==> config.mk <==
export PLATFORM = ihp-sg13g2
export DESIGN_NAME = skel_pass_sequencer
export DESIGN_NICKNAME = d
export VERILOG_FILES = /design/src/rtl/skel_pass_sequencer.sv
export SDC_FILE = /design/constraint.sdc
export NUM_CORES = 1
export LEC_CHECK = 0
export ABC_AREA = 0
export BUFFER_PORTS_ARGS = -buffer_cell sg13g2_buf_2
export CAP_MARGIN = 15
export CORE_UTILIZATION = 30
export DETAILED_ROUTE_END_ITERATION = 10
export PLACE_DENSITY = 0.49
export SYNTH_ARGS = -nofsm -noshare
export SYNTH_HDL_FRONTEND = slang
export SYNTH_SLANG_ARGS = --single-unit
==> constraint.sdc <==
create_clock -name clk -period 2.7 [get_ports clk]
set_clock_uncertainty 0.1 [all_clocks]
set_input_delay 0.54 -clock clk [delete_from_list [all_inputs] [get_ports clk]]
set_output_delay 0.54 -clock clk [all_outputs]
set_load 0.02 [all_outputs]
==> src/rtl/skel_pass_sequencer.sv <==
// Thinning-pass sequencer: scans the image, offers 3x3 windows to an external
// decision block, defers deletions to a per-pass writeback, repeats until stable.
module skel_pass_sequencer #(
    parameter int N          = 8,
    parameter int bitSize    = 6,
    parameter int MAX_PASSES = 16
) (
    input  logic             clk,
    input  logic             rst_n,
    input  logic             start,
    output logic             busy,
    output logic             done,
    output logic [7:0]       pass_count,
    output logic             ram_we,
    output logic [bitSize:0] ram_primary_address,
    output logic [bitSize:0] ram_dual_read_address,
    output logic [7:0]       ram_data_in,
    input  logic [7:0]       ram_dual_output,
    output logic             win_valid,
    output logic [8:0]       win_pixels,
    output logic             win_subiter,
    input  logic             win_ready,
    input  logic             win_delete
);
    localparam int AW = bitSize + 1;
    localparam int NN = N * N;
    localparam int MW = (NN > 1) ? $clog2(NN) : 1;
    localparam logic [AW-1:0] LAST_PIX   = AW'(NN - 1);
    localparam logic [AW-1:0] LAST_COL   = AW'(N - 1);
    localparam logic [7:0]    PASS_LIMIT = 8'(MAX_PASSES);

    typedef enum logic [2:0] {
        IDLE, FETCH, OFFER, NEXT, WB_SCAN, WB_WRITE, PASS_END, FINISH
    } state_t;

    state_t state, state_nxt;

    logic [AW-1:0] pixel, row, col, idx;
    logic [3:0]    k;
    logic [8:0]    win;
    logic [NN-1:0] mask;
    logic          wb_second, subiter, pass_changed;
    logic [1:0]    zero_cnt, zero_cnt_nxt;
    logic [7:0]    pass_count_nxt;

    int            nr, nc;
    logic          nb_in_image;
    logic [AW-1:0] nb_addr;

    // Neighbour k of the current pixel, row-major over dr,dc in {-1,0,1}.
    always_comb begin
        nr = int'(row) + int'(k) / 3 - 1;
        nc = int'(col) + int'(k) % 3 - 1;
        nb_in_image = (nr >= 0) && (nr < N) && (nc >= 0) && (nc < N);
        nb_addr = AW'(nr * N + nc);
    end

    always_comb begin
        zero_cnt_nxt   = pass_changed ? 2'd0 : zero_cnt + 2'd1;
        pass_count_nxt = pass_count + 8'd1;
    end

    always_ff @(posedge clk) begin
        if (!rst_n) state <= IDLE;
        else        state <= state_nxt;
    end

    always_comb begin
        state_nxt = state;
        case (state)
            IDLE:     if (start) state_nxt = FETCH;
            FETCH:    if (k == 4'd8) state_nxt = win[4] ? OFFER : NEXT;
            OFFER:    if (win_ready) state_nxt = NEXT;
            NEXT:     state_nxt = (pixel == LAST_PIX) ? WB_SCAN : FETCH;
            WB_SCAN: begin
                if (mask[idx[MW-1:0]])    state_nxt = WB_WRITE;
                else if (idx == LAST_PIX) state_nxt = PASS_END;
            end
            WB_WRITE: if (wb_second) state_nxt = (idx == LAST_PIX) ? PASS_END : WB_SCAN;
            PASS_END: state_nxt = (zero_cnt_nxt == 2'd2 || pass_count_nxt == PASS_LIMIT)
                                  ? FINISH : FETCH;
            FINISH:   state_nxt = IDLE;
            default:  state_nxt = IDLE;
        endcase
    end

    always_ff @(posedge clk) begin
        if (!rst_n) begin
            pixel        <= '0;
            row          <= '0;
            col          <= '0;
            idx          <= '0;
            k            <= '0;
            win          <= '0;
            mask         <= '0;
            wb_second    <= 1'b0;
            subiter      <= 1'b0;
            pass_changed <= 1'b0;
            zero_cnt     <= '0;
            pass_count   <= '0;
        end else begin
            case (state)
                IDLE: if (start) begin
                    pixel        <= '0;
                    row          <= '0;
                    col          <= '0;
                    k            <= '0;
                    subiter      <= 1'b0;
                    pass_changed <= 1'b0;
                    zero_cnt     <= '0;
                    pass_count   <= '0;
                end
                FETCH: begin
                    win[k] <= nb_in_image && (ram_dual_output != 8'h00);
                    k      <= (k == 4'd8) ? 4'd0 : k + 4'd1;
                end
                OFFER: if (win_ready) mask[pixel[MW-1:0]] <= win_delete;
                NEXT: begin
                    if (pixel == LAST_PIX) begin
                        idx <= '0;
                    end else begin
                        pixel <= pixel + 1'b1;
                        if (col == LAST_COL) begin
                            col <= '0;
                            row <= row + 1'b1;
                        end else begin
                            col <= col + 1'b1;
                        end
                    end
                end
                WB_SCAN: begin
                    if (mask[idx[MW-1:0]]) wb_second <= 1'b0;
                    else if (idx != LAST_PIX) idx <= idx + 1'b1;
                end
                // The RAM commits on alternate cycles, so the write is held for two.
                WB_WRITE: begin
                    if (!wb_second) begin
                        wb_second <= 1'b1;
                    end else begin
                        mask[idx[MW-1:0]] <= 1'b0;
                        pass_changed      <= 1'b1;
                        if (idx != LAST_PIX) idx <= idx + 1'b1;
                    end
                end
                PASS_END: begin
                    pass_count   <= pass_count_nxt;
                    subiter      <= ~subiter;
                    zero_cnt     <= zero_cnt_nxt;
                    pass_changed <= 1'b0;
                    pixel        <= '0;
                    row          <= '0;
                    col          <= '0;
                end
                default: ;
            endcase
        end
    end

    assign busy                  = (state != IDLE) && (state != FINISH);
    assign done                  = (state == FINISH);
    assign ram_we                = (state == WB_WRITE);
    assign ram_primary_address   = (state == WB_WRITE) ? idx : '0;
    assign ram_dual_read_address = (state == FETCH) ? nb_addr : '0;
    assign ram_data_in           = 8'h00;
    assign win_valid             = (state == OFFER);
    assign win_pixels            = win;
    assign win_subiter           = subiter;
endmodule

==> ihp-sg13g2_excerpts/config.mk <==
# From ihp-sg13g2/config.mk (excerpt)
# The design's config.mk overrides what is set with ?=.
export DONT_USE_CELLS += \
sg13g2_lgcp_1 \
sg13g2_sighold \
sg13g2_slgcp_1 \
sg13g2_dfrbp_2
export IO_PLACER_V ?= Metal2
export IO_PLACER_H ?= Metal3
export CORE_MARGIN ?= 17.5
export PLACE_DENSITY ?= 0.65
export MIN_ROUTING_LAYER    ?= Metal2
export MAX_ROUTING_LAYER    ?= Metal5
==> ihp-sg13g2_excerpts/tech.lef <==
# From ihp-sg13g2/lef/sg13g2_tech.lef (excerpt)
LAYER Metal2
  TYPE ROUTING ;
  DIRECTION VERTICAL ;
  PITCH 0.48 ;
  WIDTH 0.20 ;
END Metal2
LAYER Metal3
  TYPE ROUTING ;
  DIRECTION HORIZONTAL ;
  PITCH 0.42 ;
  WIDTH 0.20 ;
END Metal3
LAYER Metal4
  TYPE ROUTING ;
  DIRECTION VERTICAL ;
  PITCH 0.48 ;
  WIDTH 0.20 ;
END Metal4
LAYER Metal5
  TYPE ROUTING ;
  DIRECTION HORIZONTAL ;
  PITCH 0.42 ;
  WIDTH 0.20 ;
END Metal5
# From ihp-sg13g2/lef/sg13g2_stdcell.lef (excerpt)
SITE CoreSite
  CLASS CORE ;
  SIZE 0.48 BY 3.78 ;
END CoreSite
==> ihp-sg13g2_excerpts/setRC.tcl <==
# From ihp-sg13g2/setRC.tcl (excerpt)
# kohm/um and pF/um, for estimates until the routed wires are extracted.
set_layer_rc -layer Metal2 -resistance 2.53519E-03 -capacitance 1.69121E-04
set_layer_rc -layer Metal3 -resistance 1.54329E-03 -capacitance 1.82832E-04
set_layer_rc -layer Metal4 -resistance 6.31424E-04 -capacitance 1.66454E-04
set_layer_rc -layer Metal5 -resistance 6.84051E-04 -capacitance 8.57431E-05
set_wire_rc -signal -resistance 2.07259E-03 -capacitance 1.73072E-04
set_wire_rc -clock -resistance 2.48603E-03 -capacitance 1.44812E-04
==> ihp-sg13g2_excerpts/cells.lib <==
/* Parts of the Liberty data used for synthesis and timing (excerpt, values as in the source). It
   holds, for a selection of cell families, the type with the most total area after synthesis (run
   1). Some cells of the worst setup path after synthesis (run 1) are included. Delay tables are
   given for some arcs of that path. Everything else is left out. */
/* ihp-sg13g2/lib/sg13g2_stdcell_typ_1p20V_25C.lib */
library (sg13g2_stdcell_typ_1p20V_25C) {
  delay_model : table_lookup;
  capacitive_load_unit (1,pf);
  leakage_power_unit : "1pW";
  time_unit : "1ns";
  voltage_unit : "1V";
  nom_temperature : 25;
  nom_voltage : 1.2;
  operating_conditions (sg13g2_stdcell_typ_1p20V_25C) {
    process : 1;
    temperature : 25;
    voltage : 1.2;
  }
  lu_table_template (TIMING_DELAY_7x7ds1) {
    variable_1 : input_net_transition;
    variable_2 : total_output_net_capacitance;
  }
  cell (sg13g2_a21oi_1) {
    area : 9.072;
    cell_leakage_power : 114.477;
    pin (Y) {
      direction : "output";
      function : "!((A1*A2)+B1)";
      timing () {
        related_pin : "A2";
        timing_sense : negative_unate;
        timing_type : combinational;
        cell_rise (TIMING_DELAY_7x7ds1) {
          index_1 ("0.0186, 0.0966, 0.174, 0.3294, 0.6408, 1.263, 2.5074");
          index_2 ("0.001, 0.0234, 0.039, 0.0648, 0.108, 0.18, 0.3");
          values ( \
            "0.0549455, 0.186451, 0.276798, 0.42621, 0.675843, 1.09195, 1.7847", \
            "0.0831245, 0.219637, 0.310125, 0.459486, 0.709508, 1.12567, 1.81979", \
            "0.100136, 0.247476, 0.338835, 0.488364, 0.738427, 1.15533, 1.84734", \
            "0.12236, 0.296557, 0.393826, 0.546295, 0.796906, 1.21322, 1.90683", \
            "0.149599, 0.375366, 0.487611, 0.654506, 0.914106, 1.33362, 2.02739", \
            "0.180584, 0.486707, 0.627909, 0.826543, 1.11728, 1.56075, 2.26428", \
            "0.221985, 0.635455, 0.826465, 1.08257, 1.43728, 1.94731, 2.70578" \
          );
        }
      }
    }
    pin (A1) {
      direction : "input";
      capacitance : 0.00301392;
    }
    pin (A2) {
      direction : "input";
      capacitance : 0.00304949;
    }
    pin (B1) {
      direction : "input";
      capacitance : 0.00287829;
    }
  }
  cell (sg13g2_buf_8) {
    area : 23.5872;
    pin (X) {
      direction : "output";
      function : "A";
      timing () {
        related_pin : "A";
        timing_sense : positive_unate;
        timing_type : combinational;
        cell_fall (TIMING_DELAY_7x7ds1) {
          index_1 ("0.0186, 0.0966, 0.174, 0.3294, 0.6408, 1.263, 2.5074");
          index_2 ("0.001, 0.1872, 0.312, 0.5184, 0.864, 1.44, 2.4");
          values ( \
            "0.0630408, 0.128584, 0.164302, 0.222447, 0.319423, 0.480942, 0.749679", \
            "0.100198, 0.166951, 0.202729, 0.260967, 0.357986, 0.519298, 0.787991", \
            "0.124937, 0.193854, 0.229647, 0.287936, 0.384826, 0.546217, 0.814808", \
            "0.160674, 0.234479, 0.270332, 0.328381, 0.425315, 0.58644, 0.855168", \
            "0.209615, 0.292884, 0.329405, 0.386781, 0.483137, 0.643491, 0.912004", \
            "0.270826, 0.368124, 0.405768, 0.465241, 0.5607, 0.720198, 0.98756", \
            "0.347584, 0.465706, 0.509064, 0.569767, 0.666411, 0.82741, 1.09411" \
          );
        }
      }
    }
    pin (A) {
      direction : "input";
      capacitance : 0.00856578;
    }
  }
  cell (sg13g2_dfrbpq_1) {
    area : 48.9888;
    cell_leakage_power : 510.516;
    pin (Q) {
      direction : "output";
      function : "IQ";
    }
    pin (CLK) {
      direction : "input";
      capacitance : 0.00276968;
    }
    pin (D) {
      direction : "input";
      capacitance : 0.00141962;
    }
    pin (RESET_B) {
      direction : "input";
      capacitance : 0.00508666;
    }
    ff (IQ,IQN) {
      clear : "RESET_B'";
      clocked_on : "CLK";
      next_state : "D";
    }
  }
  cell (sg13g2_o21ai_1) {
    area : 9.072;
    cell_leakage_power : 126.64;
    pin (Y) {
      direction : "output";
      function : "!((A1+A2)*B1)";
    }
    pin (A1) {
      direction : "input";
      capacitance : 0.00337155;
    }
    pin (A2) {
      direction : "input";
      capacitance : 0.0033406;
    }
    pin (B1) {
      direction : "input";
      capacitance : 0.00320963;
    }
  }
  cell (sg13g2_or3_1) {
    area : 12.7008;
    pin (X) {
      direction : "output";
      function : "(A+B+C)";
      timing () {
        related_pin : "A";
        timing_sense : positive_unate;
        timing_type : combinational;
        cell_fall (TIMING_DELAY_7x7ds1) {
          index_1 ("0.0186, 0.0966, 0.174, 0.3294, 0.6408, 1.263, 2.5074");
          index_2 ("0.001, 0.0234, 0.039, 0.0648, 0.108, 0.18, 0.3");
          values ( \
            "0.132965, 0.207909, 0.245782, 0.305111, 0.401713, 0.561634, 0.828192", \
            "0.159973, 0.235072, 0.273302, 0.332383, 0.429097, 0.589222, 0.855583", \
            "0.178827, 0.255109, 0.293378, 0.352727, 0.449475, 0.60967, 0.876495", \
            "0.206622, 0.286128, 0.324857, 0.384753, 0.481679, 0.642128, 0.908467", \
            "0.24427, 0.330144, 0.37013, 0.430836, 0.528326, 0.689079, 0.955634", \
            "0.289258, 0.387902, 0.430569, 0.492616, 0.591322, 0.751431, 1.01868", \
            "0.342983, 0.462711, 0.511699, 0.57969, 0.682165, 0.843963, 1.11106" \
          );
        }
      }
    }
    pin (A) {
      direction : "input";
      capacitance : 0.00259423;
    }
    pin (B) {
      direction : "input";
      capacitance : 0.00252763;
    }
    pin (C) {
      direction : "input";
      capacitance : 0.00240308;
    }
  }
}
## The excerpt's cells in the synthesized netlist (run 1)

Instances and area:

| cell type | number | area (um^2) |
|---|---|---|
| dfrbpq_1 | 121 | 5927.6 |
| a21oi_1 | 190 | 1723.7 |
| o21ai_1 | 128 | 1161.2 |
| buf_8 | 5 | 117.9 |
| or3_1 | 4 | 50.8 |
| types not in the excerpt (37) | 702 | 6793.6 |
| all cells | 1150 | 15774.9 |

## Worst setup path after synthesis (run 1), arc by arc

No wires, ideal clock.

| start of the path | value |
|---|---|
| kind | flip-flop to output port |
| clock arrival at the launching flip-flop | 0.0000 ns |

Arcs:

| cell type | timing arc | edges | slew at the input (ns) | fanout | load capacitance (pF) | arc delay (ns) |
|---|---|---|---|---|---|---|
| dfrbpq_1 | CLK -> Q | rise -> fall | 0.0000 | 3 | 0.0162 | 0.1824 |
| buf_8 | A -> X | fall -> fall | 0.0580 | 10 | 0.0304 | 0.0922 |
| nand3b_1 | A_N -> Y | fall -> fall | 0.0282 | 3 | 0.0078 | 0.1220 |
| and2_1 | B -> X | fall -> fall | 0.0925 | 2 | 0.0059 | 0.1081 |
| a221oi_1 | B2 -> Y | fall -> rise | 0.0313 | 1 | 0.0027 | 0.1269 |
| buf_2 | A -> X | rise -> rise | 0.1037 | 8 | 0.0235 | 0.1307 |
| nand2_1 | B -> Y | rise -> fall | 0.0610 | 2 | 0.0057 | 0.0692 |
| and2_1 | A -> X | fall -> fall | 0.0664 | 2 | 0.0060 | 0.0896 |
| a221oi_1 | A2 -> Y | fall -> rise | 0.0306 | 3 | 0.0116 | 0.2183 |
| a21oi_1 | A1 -> Y | rise -> fall | 0.2157 | 2 | 0.0059 | 0.1230 |
| or3_1 | A -> X | fall -> fall | 0.0869 | 1 | 0.0030 | 0.1633 |
| a21oi_1 | A2 -> Y | fall -> rise | 0.0346 | 1 | 0.0200 | 0.1731 |

| at the end point | value |
|---|---|
| arrival time | 1.5989 ns |
| required time | 2.0600 ns |
| slack | 0.4611 ns |

==> impl.org, run 1 <==
** Finish
- Filler instances :: 3451
- Ant diodes :: 0
- Relative to the synthesized area, the layout overhead comes to 18.2%.
- The top cell types in the final layout, fill and taps aside, are 189 x a21oi_1, 128 x o21ai_1, 121 x tiehi, 118 x nor2_1, 116 x dfrbpq_1.
- Post-layout nets :: 1400
- In the final layout, the share of cells above drive strength 1 is 10.8%.
- Commonest non-fill, non-tap cell in the layout :: a21oi_1
- Final non-filler cell total :: about 1400
- Post-Route Utilization :: 35.9%

** Timing
- Final cycle utilization of the critical path :: 99.3%
- Counting I/O delays and the setup requirement, the final critical path takes about 2.7 ns.
- Worst path setup slack after routing :: 0.0192 ns
- Number of slew-limit violations in the final report :: 0
- Unrepaired setup endpoints after global routing :: true
- Setup violations remaining at the end of the flow were counted as 0.
- Highest achievable clock rate :: 373 MHz
- The worst pin sits at a relative slew slack of 78.5%.
- At the pin with the least slew margin, the transition time is around 0.54 ns.
- Number of max-fanout violations in the final report :: 1
- Number of hold violations in the final report :: 0
- For the final routed database, the setup TNS stands at 0 ns.

** Global route
- The number of global-route vias before repair came to approximately 8800.
- Across every metal layer, demand over resource in global routing totals 7.39%.
- Wire length of the first global-routing pass :: 59900 µm
- Global routing finished with a remaining overflow of 0.
- Largest net degree at the start of global routing :: 17
- Initial antenna violation count :: 0

** Pwr
- The worst-case IR drop observed on VDD is around 3600 µV.
- The share of total power dissipated in the clock network is 46.5%.
- Fraction of power consumed by combinational cells :: 7.8%
- Net switching fraction of the power :: a little under a fifth
- The internal power of the cells totals around 4400 µW.
- Power spread over the standard cell area amounts to a little under 300 nW/µm².
- Net switching power :: between 1000 and 1500 µW
- The share of total power dissipated in sequential elements is a little under half.
- Leakage :: approximately 2.1 µW

** Status
- Outcome :: finished, violations left
- Failing checks :: max-fanout violations

** CTS
- The longest clock path from root to sink contains 3 buffers.
- H-Tree Level Count :: 5
- Root buffer selected by CTS :: buf_8
- TritonCTS created 49 clock buffers.
- Hold repair after CTS inserted 0 buffers.
- TritonCTS built the clock tree.
- The clock drives 121 sinks.
- Clock-pin slew was measured on the worst setup and hold paths at approximately 0.030 ns.
- For the worst-skew pair, the clock arrives at the later sink with an insertion delay of between 0.3 and 0.4 ns.

** Routing
- Pre-antenna DRT Iters :: 5
- The final layout contains routed wiring with a total length of 38900 µm.
- In this run, the number of DRC markers left after iteration 0 of detailed routing was approximately 500.
- In this run the remaining antenna-violating nets after routing total 0.
- Average detailed-routed wire length per instance :: between 20 and 30 µm
- Total vias in the final route :: 8645
- After detailed routing, the number of remaining DRC violations is 0.
- Via density per instance :: 6.21

** Yosys
- The mapped netlist covers 15800 µm².
- Post-synth cell types :: 42
- For this run, the number of Yosys warnings is 1.
- Synthesized flop and latch total :: ~120
- In the synthesized netlist, the number of instances is 1150.
- Synth Area per Inst :: 13.7 µm²
- Seq/Total Area, Yosys :: 37.6%

** Placed design
- The congestion estimate from routability-driven global placement came to 0.463.
- Worst-case setup slack after placement :: around 0.17 ns
- The wire-length estimate of the detail-placed layout is ~30000 µm.
- The number of placed instances, taps included, is between 1000 and 1500.
- Number of port buffers :: 48

** Setup path
- Type of the worst setup path :: flip-flop to primary output
- Reg2reg end :: mask[36]$_SDFFE_PN0P_
- For the worst setup path, the data arrival time is a little over 2 ns.
- STA classifies the critical path startpoint as a flip-flop.
- Across all register-to-register paths, the minimum setup slack is 0.45 ns.
- The worst register-to-register path has a depth of 12.
- Along the worst path, the maximum fanout reaches 7.
- In this run the critical register-to-register path is launched from state[2]$_SDFFE_PN0P_.
- The worst setup path is captured at a primary output.
- Data on the critical path is required at its endpoint by ~2.1 ns.

** Hold path
- Hold path cells :: 2
- In this run the worst hold path is classified as flip-flop to flip-flop.
- Hold path startpoint :: win_pixels[6]$_SDFFE_PN0P_
- Min-Delay Endpoint :: win_pixels[6]$_SDFFE_PN0P_

** Floorplan
- For this design the top-level I/O count stands at 57.
- The flow inserted 0 tap cells.
- Area of the die :: between 60000 and 70000 µm²
- Die width :: between 200 and 300 µm
- In this run the standard cell core region covers between 50000 and 60000 µm².
- The floorplan step set the die height to approximately 260 µm.
- In this run the core area contains 60 standard-cell rows.
- Effective utilization at floorplan :: 30.4%

** Flow run
- Number of violations of the max-capacitance limit :: 0
-- worst max path at each step --
| stage | endpoint | startpoint | cells after the start | slack, ns |
|---|---|---|---|---|
| after floorplan | ram_dual_read_address[6] | k[2]$_SDFFE_PN0P_ | 11 | 0.46 |
| after global placement | ram_dual_read_address[6] | k[1]$_SDFFE_PN0P_ | 10 | 0.24 |
| after detailed placement | ram_dual_read_address[6] | k[1]$_SDFFE_PN0P_ | 10 | 0.17 |
| after CTS | ram_dual_read_address[6] | col[0]$_SDFFE_PN0P_ | 11 | 0.003 |
| after global routing | ram_dual_read_address[6] | k[2]$_SDFFE_PN0P_ | 11 | -0.17 |
| final | ram_dual_read_address[6] | k[2]$_SDFFE_PN0P_ | 11 | 0.02 |
-- what timing repair did --
action,in CTS,in global routing
setup endpoints to repair,2,4
pin swaps,6,11
setup buffers,8,7
resized for setup,13,10
-- final cells by class --
type	count	area, µm²	share of cell area [%]
Inverter	26	161	0.866
Sequential cell	121	5940	31.8
Tie cell	129	936	5.02
Multi-Input combinational cell	882	8600	46.1
Clock buffer	49	1500	8.07
Clock inverter	7	38.1	0.204
Timing Repair Buffer	178	1470	7.88
-- Yosys cell counts --
master / number / area, µm²
a21oi_1: 190 / 1720
o21ai_1: 128 / 1160
dfrbpq_1: 121 / 5930
nor2_1: 119 / 864
nand2_1: 108 / 784
buf_1: 71 / 515
and2_1: 44 / 399
nor3_1: 37 / 336
a22oi_1: 35 / 380
nand3_1: 33 / 299
buf_2: 30 / 272
nor2b_1: 29 / 263
xnor2_1: 24 / 348
inv_1: 21 / 114
mux2_1: 21 / 381
nand2b_1: 19 / 172
a221oi_1: 13 / 189
buf_4: 12 / 174
a21o_1: 9 / 114
mux4_1: 9 / 343
xor2_1: 9 / 131
nor4_1: 8 / 87.1
or2_1: 8 / 72.6
nor2_2: 6 / 65.3
and3_1: 5 / 63.5
buf_8: 5 / 118
nand3b_1: 5 / 63.5
nand4_1: 5 / 54.4
or3_1: 4 / 50.8
or4_1: 4 / 58.1
inv_2: 3 / 21.8
a21oi_2: 2 / 29.0
inv_4: 2 / 21.8
nand2_2: 2 / 21.8
nor3_2: 2 / 32.7
and4_1: 1 / 14.5
buf_16: 1 / 45.4
nand2b_2: 1 / 14.5
nor2b_2: 1 / 12.7
nor4_2: 1 / 21.8
tiehi: 1 / 7.26
tielo: 1 / 7.26
-- power by group through the flow --
| stage | clock (µW) | sequential (µW) | combinational [µW] |
|---|---|---|---|
| after CTS | 2530 | 2460 | 398 |
| after global routing | 2630 | 2460 | 468 |
| after detailed placement | 0 | 2480 | 391 |
| after global placement | 0 | 2480 | 393 |
| final | 2500 | 2460 | 419 |
| after floorplan | 0 | 2470 | 305 |
-- per-stage QoR --
step	hold slack, ns	area [µm²]	power, µW
2_1_floorplan	0.175	16700	2770
3_3_place_gp	0.178	16900	2870
3_5_place_dp	0.182	16900	2870
4_1_cts	0.189	18500	5390
5_1_grt	0.209	18600	5560
6_report	0.185	18600	5380
-- critical path: stages, from the launching register on --
cell	delay, ns
dfrbpq_2	0.21
nand2b_1	0.11
mux2_1	0.16
a221oi_1	0.16
buf_2	0.15
a21o_1	0.09
o21ai_1	0.08
a221oi_1	0.22
a21oi_1	0.13
or3_1	0.16
a21oi_2	0.09
buf_8	0.09
-- layer usage --
layer | GRT usage (%) | vias up | routed length [µm]
Metal3 | 12.4 | 199 | 17900
Metal5 | 0 | - | 29
Metal1 | - | 4423 | -
Metal2 | 17.7 | 4021 | 19800
Metal4 | 0 | 2 | 1170
-- cells by family after synthesis --
logic type / Yosys count / synth area share (%)
compound gates: 377 / 22.8
xor+xnor: 33 / 3.04
buf+inv: 145 / 8.13
flops: 121 / 37.6
mux: 30 / 4.59
other cells: 2 / 0.0920
simple gates: 442 / 23.8
-- state kept, by name (all words and copies together) (netlist names), 2 cells and up --
signal	count
col	7
idx	7
k	4
mask	64
pass_count	8
pixel	7
row	7
state	3
win_pixels	9
zero_cnt	2
(Power assumes the default switching activity.)
==> run 2: changes to the inputs <==
- CTS_CLUSTER_SIZE: not set -> 7
- PLACE_DENSITY: 0.49 -> 0.51
- clock period: 2.7 -> 2.2 ns (I/O delays scaled with it)
==> run 2 against run 1 <==
  * The flow finishes with violations (max-fanout violations, negative setup slack)
  * Cell count increased by 4.5%
  * Setup slack got worse by 0.41 ns
  * Critical path depth increased by 2
  * Largest power group unchanged
  * Clock power increased by 23%
  * Global-route usage increased by 0.10 points
==> impl.org, run 2 (synthesized netlist as in run 1, its figures left out) <==
** Setup path
- Critical path origin :: k[2]$_SDFFE_PN0P_
- In this run the critical register-to-register path is launched from idx[2]$_SDFFE_PN0P_.
- The critical path is of the flip-flop to primary output type.
- At the worst endpoint, the arrival time is between 2 and 2.5 ns.
- In this run the register-to-register setup slack is 0.10 ns.
- STA classifies the critical path endpoint as a primary output.
- The worst setup path is launched from a flip-flop.
- Data on the critical path is required at its endpoint by about 1.7 ns.
- Of all nets on the critical path, the largest fanout is 8.

** Flow run
- Number of violations of the max-capacitance limit :: 0

** Timing
- At the pin with the least slew margin, the transition time is 0.374 ns.
- Highest achievable clock rate :: a little under 400 MHz
- Final setup viols :: 5
- The routed design could run at a clock period as short as ~2.6 ns.
- Setup repair after global routing could not meet its margin everywhere.
- Number of max-fanout violations in the final report :: 1
- Slew headroom :: a little under nine tenths
- Number of hold violations in the final report :: 0
- Total Neg Setup Slack :: -1.08 ns
- Across all setup checks in the final design, the least slack found is -0.388 ns.
- The final critical path takes up 118% of the cycle.
- Number of slew-limit violations in the final report :: 0

** Finish
- Cells fill between 30% and 40% of the core in the end.
- Post-layout nets :: between 1000 and 1500
- Number of flip-flops under the largest register name :: 64
- Register ranked first by flip-flop count :: mask
- Summing all non-filler instances in the final layout gives an area of about 19000 µm².
- Leading cell types in the layout, fill and taps excluded :: 190 x a21oi_1, 175 x buf_1, 128 x o21ai_1, 121 x tiehi, 116 x dfrbpq_1
- Counting the fill cells in the layout gives between 3000 and 4000.
- Relative area change from synthesis to final layout :: 21.0%
- Final non-filler cell total :: between 1000 and 1500
- The post-route netlist has between 10 and 15% of its cells at a drive strength greater than 1.
- The library cell used most frequently in the layout, excluding fill and tap cells, is a21oi_1.
- Ant diodes :: 0

** Global route
- Global Route Metal3 Usage :: between 10 and 15%
- The number of global-route vias before repair came to just over 9000.
- Initial antenna violation count :: 0
- Summed over all layers, the global routing overflow is 0.
- Entering global routing, the biggest net connects 17 pins.
- In the global route stage, Metal2 resource usage came out at roughly 18%.
- Metal2 is the most crowded layer.
- Metal4 Usage GRT :: less than 1%
- The first global-routing pass estimated 61200 µm of wire.
- Overall Global Routing Usage :: ~7.5%

** Placed design
- Summed over all nets, the half-perimeter wirelength after detailed placement is approximately 30000 µm.
- The congestion estimate from routability-driven global placement came to between 0.4 and 0.5.
- In this run the tool buffered the top-level ports with 48 buffer cells.
- In this run, placement finished with an instance count of ~1400.
- In this run the cell area measured after placement is 17400 µm².

** Floorplan
- The floorplan step set the die width to about 260 µm.
- The die is about 260 µm tall.
- The initialized floorplan defines 60 standard-cell rows.
- I/O pin cnt :: 57
- Num tapcells :: 0
- Effective utilization at floorplan :: 30.4%
- Area of the core region :: approximately 52000 µm²
- The floorplan step defined a die boundary enclosing 69900 µm².

** Hold path
- Kind of path behind the tightest hold check :: flip-flop to flip-flop
- Hold path startpoint :: win_pixels[6]$_SDFFE_PN0P_

** CTS
- Number of buffers inserted during clock tree synthesis :: around 50
- No sink is reached through more buffers than the 3 on the longest clock path.
- H-Tree Level Count :: 5
- Clock Latency Late Sink :: ~0.37 ns
- TritonCTS clock tree :: done
- Root buffer selected by CTS :: buf_8
- Clock slew seen by the registers of the worst setup and hold paths :: around 0.020 ns
- Counting every sink on the clock net gives approximately 120.

** Routing
- Dividing the detail-routed via count by the number of cells gives just over 6.
- Pre-antenna DRT Iters :: 5
- DRC errors left :: 0
- In this run the remaining antenna-violating nets after routing total 0.
- Total vias in the final route :: 8866
- Total length of routed wires :: roughly 39000 µm
- Drt first-iter violations :: between 500 and 600
- Dividing the detail-routed wire length by the instance count gives ~27 µm.

** Pwr
- In this run the static leakage power is 2.12 µW.
- In this run the power density over the cells is roughly 350 nW/µm².
- Design Power :: 6630 µW
- VDD IR-drop max :: approximately 8800 µV

** Status
- Outcome :: finished, violations left
- Failing checks :: max-fanout violations, negative setup slack
==> run 2: stage by stage <==
step           setup WS (ns)  hold slack (ns)
2_1_floorplan         0.0611            0.175
4_1_cts               -0.360            0.191
6_report              -0.388            0.189
3_3_place_gp        -0.00732            0.178
5_1_grt               -0.562            0.207
3_5_place_dp         -0.0438            0.182
==> run 2: report_power, final <==
part / internal, µW / switching, µW
sequential: 3000 / 15.4
clock: 2160 / 909
combinational: 201 / 337
==> run 2: path summary, 6_finish.rpt <==
| path | end | depth (start not counted) |
|---|---|---|
| max | ram_dual_read_address[6] | 13 |
| min | win_pixels[6]$_SDFFE_PN0P_ | 2 |
| max reg2reg | state[1]$_SDFFE_PN0P_ | 11 |
| min reg2reg | win_pixels[6]$_SDFFE_PN0P_ | 2 |
==> run 2: cell type report <==
cell class              count  area (µm²)  share of cell area, %
clock inverters             7        38.1                  0.200
flip-flops and latches    121        5940                   31.1
clock buffers              49        1500                   7.88
inverters                  26         158                  0.827
multi-input cells         882        8580                   44.9
tie cells                 129         936                   4.90
repair buffers            240        1940                   10.2
==> run 2: what timing repair did <==
action                     in CTS  in global routing
setup endpoints to repair       6                  8
pin swaps                      13                 13
setup buffers                  22                  9
hold buffers                    0                  0
gates resized for setup         5                 16
==> run 2: metal layers <==
layer / vias up / share of wire [%] / routed length, µm
Metal1: 4565 / - / -
Metal2: 4081 / 51 / 20200
Metal3: 214 / 45 / 17800
Metal4: 6 / 3.3 / 1290
Metal5: - / 0.12 / 46
==> run 2: worst max-delay path, cell delays in order (launching register included) <==
cell and delay, ns:
dfrbpq_2 0.22, xnor2_1 0.11, buf_1 0.09, a22oi_1 0.14
a21oi_2 0.12, buf_1 0.10, nor3_2 0.12, a221oi_1 0.11
a221oi_1 0.15, buf_2 0.14, nor2_2 0.04, or3_1 0.15
a21oi_1 0.07, buf_2 0.13
==> run 3: changes to the inputs <==
==> constraint.sdc (replaced) <==
create_clock -name clk -period 2.2 [get_ports clk]
set_clock_uncertainty 0.1 [all_clocks]
set_input_delay 0.33 -clock clk [delete_from_list [all_inputs] [get_ports clk]]
set_output_delay 0.33 -clock clk [all_outputs]
set_load 0.02 [all_outputs]
==> run 3 against run 2 <==
  * Power up 0.31%
  * Setup slack improved by 0.12 ns
  * The flow still finishes with violations (max-fanout violations, negative setup slack)
  * Fmax up 4.7%
  * Count of clock-buffer cells in the layout unchanged
  * Largest cell class unchanged
  * Wire length decreased by 0.46%
  * Die area unchanged
  * Cell area decreased by 0.13%
  * Register-to-register slack better by 0.09 ns
  * Critical path depth down 1
==> impl.org, run 3 (synthesized netlist as in run 1, its figures left out) <==
** Finish
- Filler instances :: approximately 3400
- Of the cells placed in the final design, the portion with a size suffix greater than 1 is a little under an eighth.
- Commonest non-fill, non-tap cell in the layout :: a21oi_1
- Relative area change from synthesis to final layout :: 20.9%
- Register ranked first by flip-flop count :: mask
- Post-Route Utilization :: approximately 37%
- Leading cell types in the layout, fill and taps excluded :: 188 x a21oi_1, 150 x buf_1, 128 x o21ai_1, 121 x tiehi, 116 x nor2_1
- For this run, the post-layout net count is roughly 1400.
- The repair_antennas step left the layout with diodes totalling 0.
- The register with the most flip-flops in the layout has 64 of them.

** Floorplan
- Effective utilization at floorplan :: 30.4%
- Floorplan die height :: between 200 and 300 µm
- 57 I/O pins were placed.
- The initialized floorplan defines 60 standard-cell rows.
- The die is around 260 µm wide.
- The die covers between 60000 and 70000 µm².
- Num tapcells :: 0
- Area of the core region :: about 52000 µm²

** Timing
- Timing would allow up to approximately 400 MHz.
- Number of slew-limit violations in the final report :: 0
- Across all setup checks in the final design, the least slack found is -0.272 ns.
- Number of hold violations in the final report :: 0
- Slew headroom :: 83.0%
- Setup repair after global routing could not meet its margin everywhere.
- Adding up every negative setup slack in the final design gives -0.544 ns.
- Setup violations remaining at the end of the flow were counted as 3.
- Worst hold margin :: 0.112 ns
- For the finished layout, the period the worst path requires is around 2.5 ns.
- Worst-Margin Slew :: approximately 0.43 ns
- Final cycle utilization of the critical path :: 112%
- Number of max-fanout violations in the final report :: 1

** CTS
- Buffers inserted during clock tree synthesis total 49.
- In this run, post-CTS hold repair placed 0 buffers.
- Clock-pin slew was measured on the worst setup and hold paths at ~0.02 ns.
- The clock passes through at most 3 buffers.
- TritonCTS built the clock tree.
- Root buffer selected by CTS :: buf_8
- Clock Latency Late Sink :: about 0.37 ns
- CTS sink count :: 121
- The H-tree was split into 5 levels.

** Setup path
- Cell repeated most along the worst path :: buf_2
- Family with the most delay on the worst path :: simple AND/OR/NAND/NOR gates
- The critical path is of the flip-flop to primary output type.
- The worst register-to-register path ends at idx[4]$_SDFFE_PN0P_.
- For this run, the slowest stage of the critical path takes between 0.2 and 0.25 ns.
- Critical-path maximum fanout :: 8
- R2R cell count :: 12
- The worst register-to-register path begins at idx[1]$_SDFFE_PN0P_.
- STA puts the critical path data arrival time at just over 2 ns.
- Buf/Inv on CP :: 3
- At the worst endpoint, the required time is roughly 1.8 ns.
- STA classifies the critical path startpoint as a flip-flop.
- Worst R2R Setup Slack :: around 0.19 ns
- Critical-path top delay cell :: dfrbpq_2
- Cells traversed along the worst timing path :: nand2b_1 > mux2_1 > a221oi_1 > buf_2 > nand2_1 > and2_1 > a221oi_1 > buf_2 > nor2_2 > or3_1 > a21oi_2 > buf_2
- STA classifies the critical path endpoint as a primary output.

** Pwr
- In this run switching power makes up between 10% and 20% of total power.
- Flop pwr share :: 45.4%
- Internal power comes to around 5400 µW.
- Fraction of power consumed by the clock network :: 46.2%
- Fraction of power consumed by combinational cells :: under 10%
- Power comes to about 6700 µW.
- For this design the ratio of total power to cell area is around 350 nW/µm².
- Summed over all nets, the switching power comes to around 1300 µW.
- The worst-case IR drop observed on VDD is 10800 µV.
- Leakage :: roughly 2.1 µW

** Global route
- The number of global-route vias before repair came to between 9000 and 10000.
- Final global-route overflow total :: 0
- The first global-routing pass estimated ~60000 µm of wire.
- Largest net degree at the start of global routing :: 17
- Overall Global Routing Usage :: roughly 7.4%
- The initial antenna violation count was 0.

** Status
- The run finished, with violations left.
- Failing checks :: max-fanout violations, negative setup slack

** Routing
- In the detailed route, the total length drawn on Metal3 is approximately 18000 µm.
- Detail Route Antenna Nets :: 0
- Total vias in the final route :: between 8000 and 9000
- Total length of routed wires :: just under 40000 µm
- Via density per instance :: between 6 and 7
- Metal2 wire length :: 19800 µm
- Pre-antenna DRT Iters :: 5
- Average detailed-routed wire length per instance :: 27.3 µm
- The detailed router finished its first iteration with 567 violations.
- DRC errors left :: 0
- Wire segments on Metal4 add up to about 1700 µm in the final route.

** Placed design
- Post-detailed-placement half-perimeter wirelength :: 29700 µm
- Number of port buffers :: 48
- Routability-driven placement finished with a final weighted congestion of ~0.45.
- At the placement stage, the worst setup path has a slack of -0.0441 ns.

** Hold path
- Hold path cells :: 3
- Kind of path behind the tightest hold check :: input port to flip-flop
- The worst hold path begins at rst_n.
- Min-Delay Endpoint :: win_pixels[5]$_SDFFE_PN0P_

** Flow run
- The tool flagged a number of max-cap violations equal to 0.
==> run 3: changes by cell type in the layout (fill, tap and decap cells not counted), moves of 2 or more <==
cell | before | now
nor2_1 | 114 | 116
buf_2 | 59 | 66
a21oi_1 | 190 | 188
buf_1 | 175 | 150
nor2_2 | 11 | 9
buf_4 | 1 | 3
a21oi_2 | 2 | 4
==> run 3: metrics by stage <==
step	cell area [µm²]	std cells
after CTS	18900	1433
after global placement	17200	1359
after floorplan	16700	1277
after detailed placement	17200	1359
after global routing	19100	1439
final	19100	1439
==> run 3: final cells by class <==
cell class / count / area [µm²] / share of cell area (%)
clock buffer: 49 / 1500 / 7.89
multi-input combinational: 882 / 8620 / 45.2
clock inverter: 7 / 38.1 / 0.200
inverter: 26 / 160 / 0.837
timing repair buffer: 225 / 1870 / 9.82
sequential: 121 / 5940 / 31.1
tie: 129 / 936 / 4.91
==> run 3: power by group through the flow <==
stage / clock network [µW] / registers, µW / logic, µW
after floorplan: 0 / 3030 / 375
after global placement: 0 / 3040 / 482
after detailed placement: 0 / 3040 / 482
after CTS: 3110 / 3020 / 525
after global routing: 3230 / 3020 / 620
final: 3070 / 3020 / 560
==> run 3: repair_timing <==
item,CTS,global route
setup endpoints to repair,6,12
gates cloned,0,0
setup buffers,18,6
pin swaps,13,13
resized for setup,13,25
==> run 3: layer usage <==
layer,global-route usage [%],part of all wire (%),vias to the layer above
Metal1,-,-,4532
Metal2,17.7,50,4183
Metal3,12.2,45,257
Metal4,0.142,4.2,4
Metal5,0,0.082,-
==> run 3: worst max path at each step <==
stage,end,slack [ns],from,depth (start not counted)
2_1_floorplan,ram_dual_read_address[6],0.17,k[2]$_SDFFE_PN0P_,11
3_3_place_gp,ram_dual_read_address[6],0.006,k[2]$_SDFFE_PN0P_,11
3_5_place_dp,ram_dual_read_address[6],-0.04,k[2]$_SDFFE_PN0P_,11
4_1_cts,ram_dual_read_address[6],-0.23,k[0]$_SDFFE_PN0P_,13
5_1_grt,ram_dual_read_address[6],-0.40,k[0]$_SDFFE_PN0P_,12
6_report,ram_dual_read_address[6],-0.27,k[2]$_SDFFE_PN0P_,12
==> run 3: worst min-delay path: stages <==
cell and delay (ns):
buf_2 0.12, nand3_1 0.06, o21ai_1 0.04
